File: src/rtl/calc_pkg.sv
// calc_pkg
// Shared definitions for the calculator datapath slice: the binary-to-BCD
// converter state encoding and the default operand and digit sizes.
// No ports (package).
package calc_pkg;

  // Default operand width of the upstream calculator. Its result is 2*width bits.
  localparam int WIDTH_DEF  = 8;
  // Default number of BCD digits. 10^5 > 2^16, so a 16-bit result always fits.
  localparam int DIGITS_DEF = 5;

  // Converter FSM states. The encoding is fixed so the state register stays
  // compatible with older consumers.
  typedef enum logic [1:0] {
    IDLE  = 2'd0,
    SHIFT = 2'd1,
    DONE  = 2'd2
  } state_t;

endpackage

File: src/rtl/bcd_digit_adj.sv
// bcd_digit_adj
// One BCD digit of the double-dabble correction step. A digit of 5 or more
// gets 3 added, so that the following left shift carries correctly into the
// next decade.
// Ports:
//   digit     in   4  current BCD digit
//   adjusted  out  4  digit after correction (purely combinational)
module bcd_digit_adj (
  input  logic [3:0] digit,
  output logic [3:0] adjusted
);

  assign adjusted = (digit >= 4'd5) ? digit + 4'd3 : digit;

endmodule

File: src/rtl/bin2bcd_seq.sv
// bin2bcd_seq
// Sequential binary-to-BCD converter (shift-and-add-3). It takes one bit per
// cycle, so a conversion takes 2*width cycles. The result is held in output
// registers until the consumer acknowledges it.
//
// Build option: define BIN2BCD_SIGN_EN to treat res_i as two's complement.
// The magnitude is converted and sign_o reports a negative input. Without the
// macro, res_i is unsigned and sign_o is tied to 0.
//
// Ports:
//   clock_i  in   1          clock, rising edge
//   reset_i  in   1          asynchronous active-low reset
//   start_i  in   1          conversion request, sampled only while ready_o=1
//   res_i    in   2*width    binary value to convert
//   ack_i    in   1          consumer acknowledge, sampled only while valid_o=1
//   ready_o  out  1          idle, a new request can be accepted
//   valid_o  out  1          bcd_o/sign_o hold a finished result
//   bcd_o    out  4*DIGITS   packed BCD, most significant digit in the top nibble
//   sign_o   out  1          result was negative (signed build only)
//
// state | meaning
// IDLE  | waiting for start_i; ready_o=1
// SHIFT | one adjust+shift per cycle, 2*width cycles
// DONE  | result presented; valid_o=1 until ack_i
module bin2bcd_seq
  import calc_pkg::*;
#(
  parameter int width  = WIDTH_DEF,
  parameter int DIGITS = DIGITS_DEF
) (
  input  logic                  clock_i,
  input  logic                  reset_i,
  input  logic                  start_i,
  input  logic [2*width-1:0]    res_i,
  input  logic                  ack_i,
  output logic                  ready_o,
  output logic                  valid_o,
  output logic [4*DIGITS-1:0]   bcd_o,
  output logic                  sign_o
);

  localparam int NBITS = 2 * width;
  localparam int BCDW  = 4 * DIGITS;
  localparam int CNT_W = $clog2(NBITS + 1);

  state_t             state;
  logic [CNT_W-1:0]   count;
  logic [BCDW-1:0]    work;
  logic [BCDW-1:0]    work_adj;
  logic [NBITS-1:0]   operand;
  logic [NBITS-1:0]   operand_load;

  // Adjusted work digits and the operand shift together as one register.
  // The top bit that leaves the work register is always zero when DIGITS is
  // large enough, so it is simply dropped.
  logic [BCDW+NBITS-1:0] shifted;
  logic [BCDW-1:0]       work_next;
  logic [NBITS-1:0]      operand_next;

  for (genvar g = 0; g < DIGITS; g++) begin : g_adj
    bcd_digit_adj u_adj (
      .digit    (work[4*g +: 4]),
      .adjusted (work_adj[4*g +: 4])
    );
  end

  assign shifted      = {work_adj, operand} << 1;
  assign work_next    = shifted[BCDW+NBITS-1:NBITS];
  assign operand_next = shifted[NBITS-1:0];

  wire last_shift = (state == SHIFT) && (count == CNT_W'(1));

`ifdef BIN2BCD_SIGN_EN
  logic sign_cap;

  // Convert the magnitude. -(most negative) wraps to itself, which is still
  // the correct unsigned magnitude.
  assign operand_load = res_i[NBITS-1] ? (~res_i + 1'b1) : res_i;

  always_ff @(posedge clock_i or negedge reset_i) begin
    if (!reset_i) begin
      sign_cap <= 1'b0;
      sign_o   <= 1'b0;
    end else begin
      if (state == IDLE && start_i)
        sign_cap <= res_i[NBITS-1];
      if (last_shift)
        sign_o <= sign_cap;
    end
  end
`else
  assign operand_load = res_i;
  assign sign_o       = 1'b0;
`endif

  always_ff @(posedge clock_i or negedge reset_i) begin
    if (!reset_i) begin
      state   <= IDLE;
      count   <= '0;
      work    <= '0;
      operand <= '0;
      bcd_o   <= '0;
    end else begin
      case (state)
        IDLE: begin
          if (start_i) begin
            operand <= operand_load;
            work    <= '0;
            count   <= CNT_W'(NBITS);
            state   <= SHIFT;
          end
        end
        SHIFT: begin
          work    <= work_next;
          operand <= operand_next;
          count   <= count - CNT_W'(1);
          if (last_shift) begin
            bcd_o <= work_next;
            state <= DONE;
          end
        end
        DONE: begin
          if (ack_i)
            state <= IDLE;
        end
        default: state <= IDLE;
      endcase
    end
  end

  assign ready_o = (state == IDLE);
  assign valid_o = (state == DONE);

endmodule

File: config.mk
export PLATFORM = ihp-sg13g2
export DESIGN_NAME = bin2bcd_seq
export DESIGN_NICKNAME = d
export VERILOG_FILES = /design/src/rtl/calc_pkg.sv /design/src/rtl/bcd_digit_adj.sv /design/src/rtl/bin2bcd_seq.sv
export SDC_FILE = /design/constraint.sdc
export NUM_CORES = 1
export LEC_CHECK = 0
export ABC_CLOCK_PERIOD_IN_PS = 1100
export BUFFER_PORTS_ARGS = -buffer_cell sg13g2_buf_2
export CAP_MARGIN = 0
export CORE_ASPECT_RATIO = 0.6
export CORE_MARGIN = 18
export CORE_UTILIZATION = 50
export CTS_CLUSTER_SIZE = 6
export DETAILED_ROUTE_END_ITERATION = 16
export PLACE_DENSITY_LB_ADDON = 0.3
export SLEW_MARGIN = 40
export SYNTH_ARGS = -nofsm -noshare
export SYNTH_HDL_FRONTEND = slang
export SYNTH_SLANG_ARGS = --single-unit
File: constraint.sdc
create_clock -name clock_i -period 1.1 [get_ports clock_i]
set_input_delay 0.11 -clock clock_i [delete_from_list [all_inputs] [get_ports clock_i]]
set_output_delay 0.11 -clock clock_i [all_outputs]
set_load 0.02 [all_outputs]
==> results.yml <==
outcome:
  run_status: "finished with violations"
  violations: "fanout limit"
detailed_routing:
  drtIter0Drc: 167
  count_of_tritonroute_iterations_in_the_first_routing_pass: 4
  route.vias.total: 2670
  final_antenna_net_count: 0
  drc: 0
  post_drt_via_cell_ratio: 6.42
  drt-total-wl_um: 10300
  wl_per_cell_um: 24.7
worst_setup_path:
  endpoint: "operand[12]"
  cp-end-kind: "flip-flop"
  critical_path_cell_by_cell: "nor2b_2 > buf_2 > buf_1 > a22oi_1 > o21ai_1"
  timing.setup.critical_path_class: "flip-flop to flip-flop"
  crit_cells: 5
  path_buf_inv: 2
  timing.critical_path.slowest_cell_delay_ps: 230
  worst-endpoint-required_ps: 1290
  reg2regPathDepth: 5
  worst-endpoint-arrival_ps: 1210
  critical_path.startpoint_type: "flip-flop"
  worst_path_max_delay_cell: "dfrbpq_1"
  timing.critical_path.max_delay_family: "buffers and inverters"
  worst_r2r_endpoint: "operand[12]"
  critical_path_peak_fanout: 8
  worst_r2r_startpoint: "state[0]"
  startpoint: "state[0]"
  worst-r2r-setup-slack_ps: 80
global_routing:
  remaining_global_route_overflow: 0
  maximum_number_of_pins_on_one_net_before_global_route_repair: 17
  first_global_vias: 2690
  grt_pass1_wl_um: 16700
  initial_antenna_violation_count: 0
  globalRouteTotalUtil: 0.0703
cells_and_area:
  drive_gt1_frac: 0.180
  final_nets: 437
  fillCellCount: 572
  num_antenna_cells: 0
  cell_area_after_layout_mm2: 0.00662
  areaGrowthSynthToFinish_pct: 17.3
placement:
  placement.cell_area_mm2: 0.00607
  numPortBuffers: 41
  hpwl_um: 7750
  finalWeightedCongestion: 0.466
power:
  power_leakage_nw: 305
  power.ir.vdd_worst_mv: 9.29
  total_power_mw: 9.28
  power_density_mw_per_mm2: 1400
logic_synthesis:
  synth_area_per_cell_um2: 17.2
  ys_ff_latch: 63
  synth.largest_area_cell: "dfrbpq_1"
  post_synth_main_area_contributors: "dfrbpq_1 55%, o21ai_1 10%, a22oi_1 6.5%, mux2_1 4.5%, nand2_1 3.6%"
  synthesis.instances: 329
  warning_count_from_the_yosys_run: 1
  synth-seq-area-share: 0.547
  synthDistinctLibCells: 24
  synthDominantCellAreaShare: 0.547
  yosys_most_used_dff: "dfrbpq_1"
  postSynthNetCount: 349
  post_synth_instance_area_mm2: 0.00564
sta:
  max_freq_ghz: 0.984
  report.final.hold_viol_count: 0
  timing.setup.tns_ps: 0
  finalSetupViolCount: 0
  rsz_0062_raised_after_global_routing: "false"
  min_period_over_period: 0.924
  timing.final.max_slew_violations: 0
  fin_worst_skew_ps: 4.70
  maxSlewHeadroom: 0.916
  worstMarginPinSlew_ps: 210
  min_period_ps: 1020
  min_hold_slack_ps: 12.9
  pins_over_their_fanout_limit: 1
clock_tree:
  clock_sink_count: 63
  clockRootBuffer: "buf_4"
  clk_latency_ps: 330
  cts_tree: "done"
  path_clk_slew_ps: 30
  cts_htree_levels: 4
  max-clock-path-buffers: 2
  cts-buffers-inserted: 17
floorplanning:
  tapCellCount: 0
  start_util: 0.520
  floorplan.rows: 21
  pin_count: 43
  die-width_um: 173
  die_height_um: 118
  design.die.area_mm2: 0.0205
  core_area_mm2: 0.0109
job:
  maxCapViolations: 0
worst_hold_path:
  hold_path_class: "input pin to flip-flop"
-- registers in the layout (all words and copies together) (netlist names) --
| register | count |
|---|---|
| state | 2 |
| bcd_o | 20 |
| operand | 16 |
| work | 20 |
| count | 5 |
-- cells by family (layout without fill, tap and decap cells) --
kind of cell	after synthesis	count (layout)	share of synthesized area
other	1	1	0.00129
flip-flops	63	63	0.547
AO/OA/AOI/OAI	114	114	0.194
multiplexers	14	14	0.0450
AND/OR/NAND/NOR	88	88	0.128
buffers and inverters	45	132	0.0743
XOR/XNOR	4	4	0.0103
-- area by class of cell --
cell class	count	area (um2)	share of cell area
Clock buffer	17	392	0.0592
Clock inverter	1	5.44	0.000822
Inverter	18	98.0	0.0148
Multi-Input combinational cell	220	2140	0.324
Sequential cell	63	3090	0.466
Tie cell	1	7.26	0.00110
Timing Repair Buffer	96	887	0.134
-- what timing repair did --
item | CTS | global route
hold buffers | 8 | 0
hold endpoints to repair | 8 | 0
resized for setup | 0 | 4
setup buffers | 0 | 0
setup endpoints to repair | 0 | 9
-- stage by stage --
stage                util  std cells  setup slack (ps)
floorplan               -        329               229
global placement    0.559        390               125
detailed placement  0.559        390              97.6
CTS                 0.608        416              27.9
global route        0.610        416              15.3
finish              0.610        416              83.2
-- worst min path at each step --
| stage | start | endpoint | slack, ps | cells after the start |
|---|---|---|---|---|
| 5_1_grt | reset_i | count[1] | 9 | 1 |
| 3_5_place_dp | bcd_o[5] | bcd_o[5] | 280 | 2 |
| 6_report | res_i[0] | operand[0] | 10 | 3 |
| 2_1_floorplan | reset_i | bcd_o[0] | 210 | 0 |
| 3_3_place_gp | bcd_o[18] | bcd_o[18] | 270 | 2 |
| 4_1_cts | res_i[4] | operand[4] | 4 | 3 |
-- cells in the mapped netlist, types with 5 or more instances --
cell and count:
o21ai_1 63, buf_4 7, nor2b_1 5, nor2_1 21, a22oi_1 34, nand2_1 28, buf_2 5, nor3_1 17
a21oi_1 17, dfrbpq_1 63, nand3_1 6, inv_1 18, buf_1 11, mux2_1 14
-- power by group --
part	internal [mW]	total, mW	switching (mW)
Sequential	4.39	4.93	0.536
Combinational	1.12	2.64	1.52
Clock	1.09	1.71	0.614
Total	6.61	9.28	2.67
-- layer usage --
layer | global-route usage | wire length (um) | vias to the layer above
Metal1 | - | - | 1383
Metal2 | 0.174 | 5330 | 1203
Metal3 | 0.115 | 4600 | 84
Metal4 | 0 | 336 | 0
Metal5 | 0 | 0 | -
-- layout by cell type (no fill, tap or decap), drive strengths merged --
master | netlist | layout
nor3 | 17 | 17
buf | 27 | 105
nand2 | 28 | 28
dlygate4sd3 | 0 | 8
nor2b | 6 | 6
o21ai | 63 | 63
mux2 | 14 | 14
dfrbpq | 63 | 63
nand3 | 6 | 6
or3 | 1 | 1
a22oi | 34 | 34
nand2b | 3 | 3
xnor2 | 4 | 4
nand3b | 1 | 1
inv | 18 | 19
a21oi | 17 | 17
nor2 | 21 | 21
or2 | 2 | 2
and2 | 1 | 1
tielo | 1 | 1
nor4 | 2 | 2
-- worst register-to-register path, stage by stage, from the launching register on --
cell      delay, ps
dfrbpq_1        230
nor2b_2         150
buf_2           150
buf_1           200
a22oi_1          90
o21ai_1          60
Note: power is estimated with default switching activity, not from simulation.
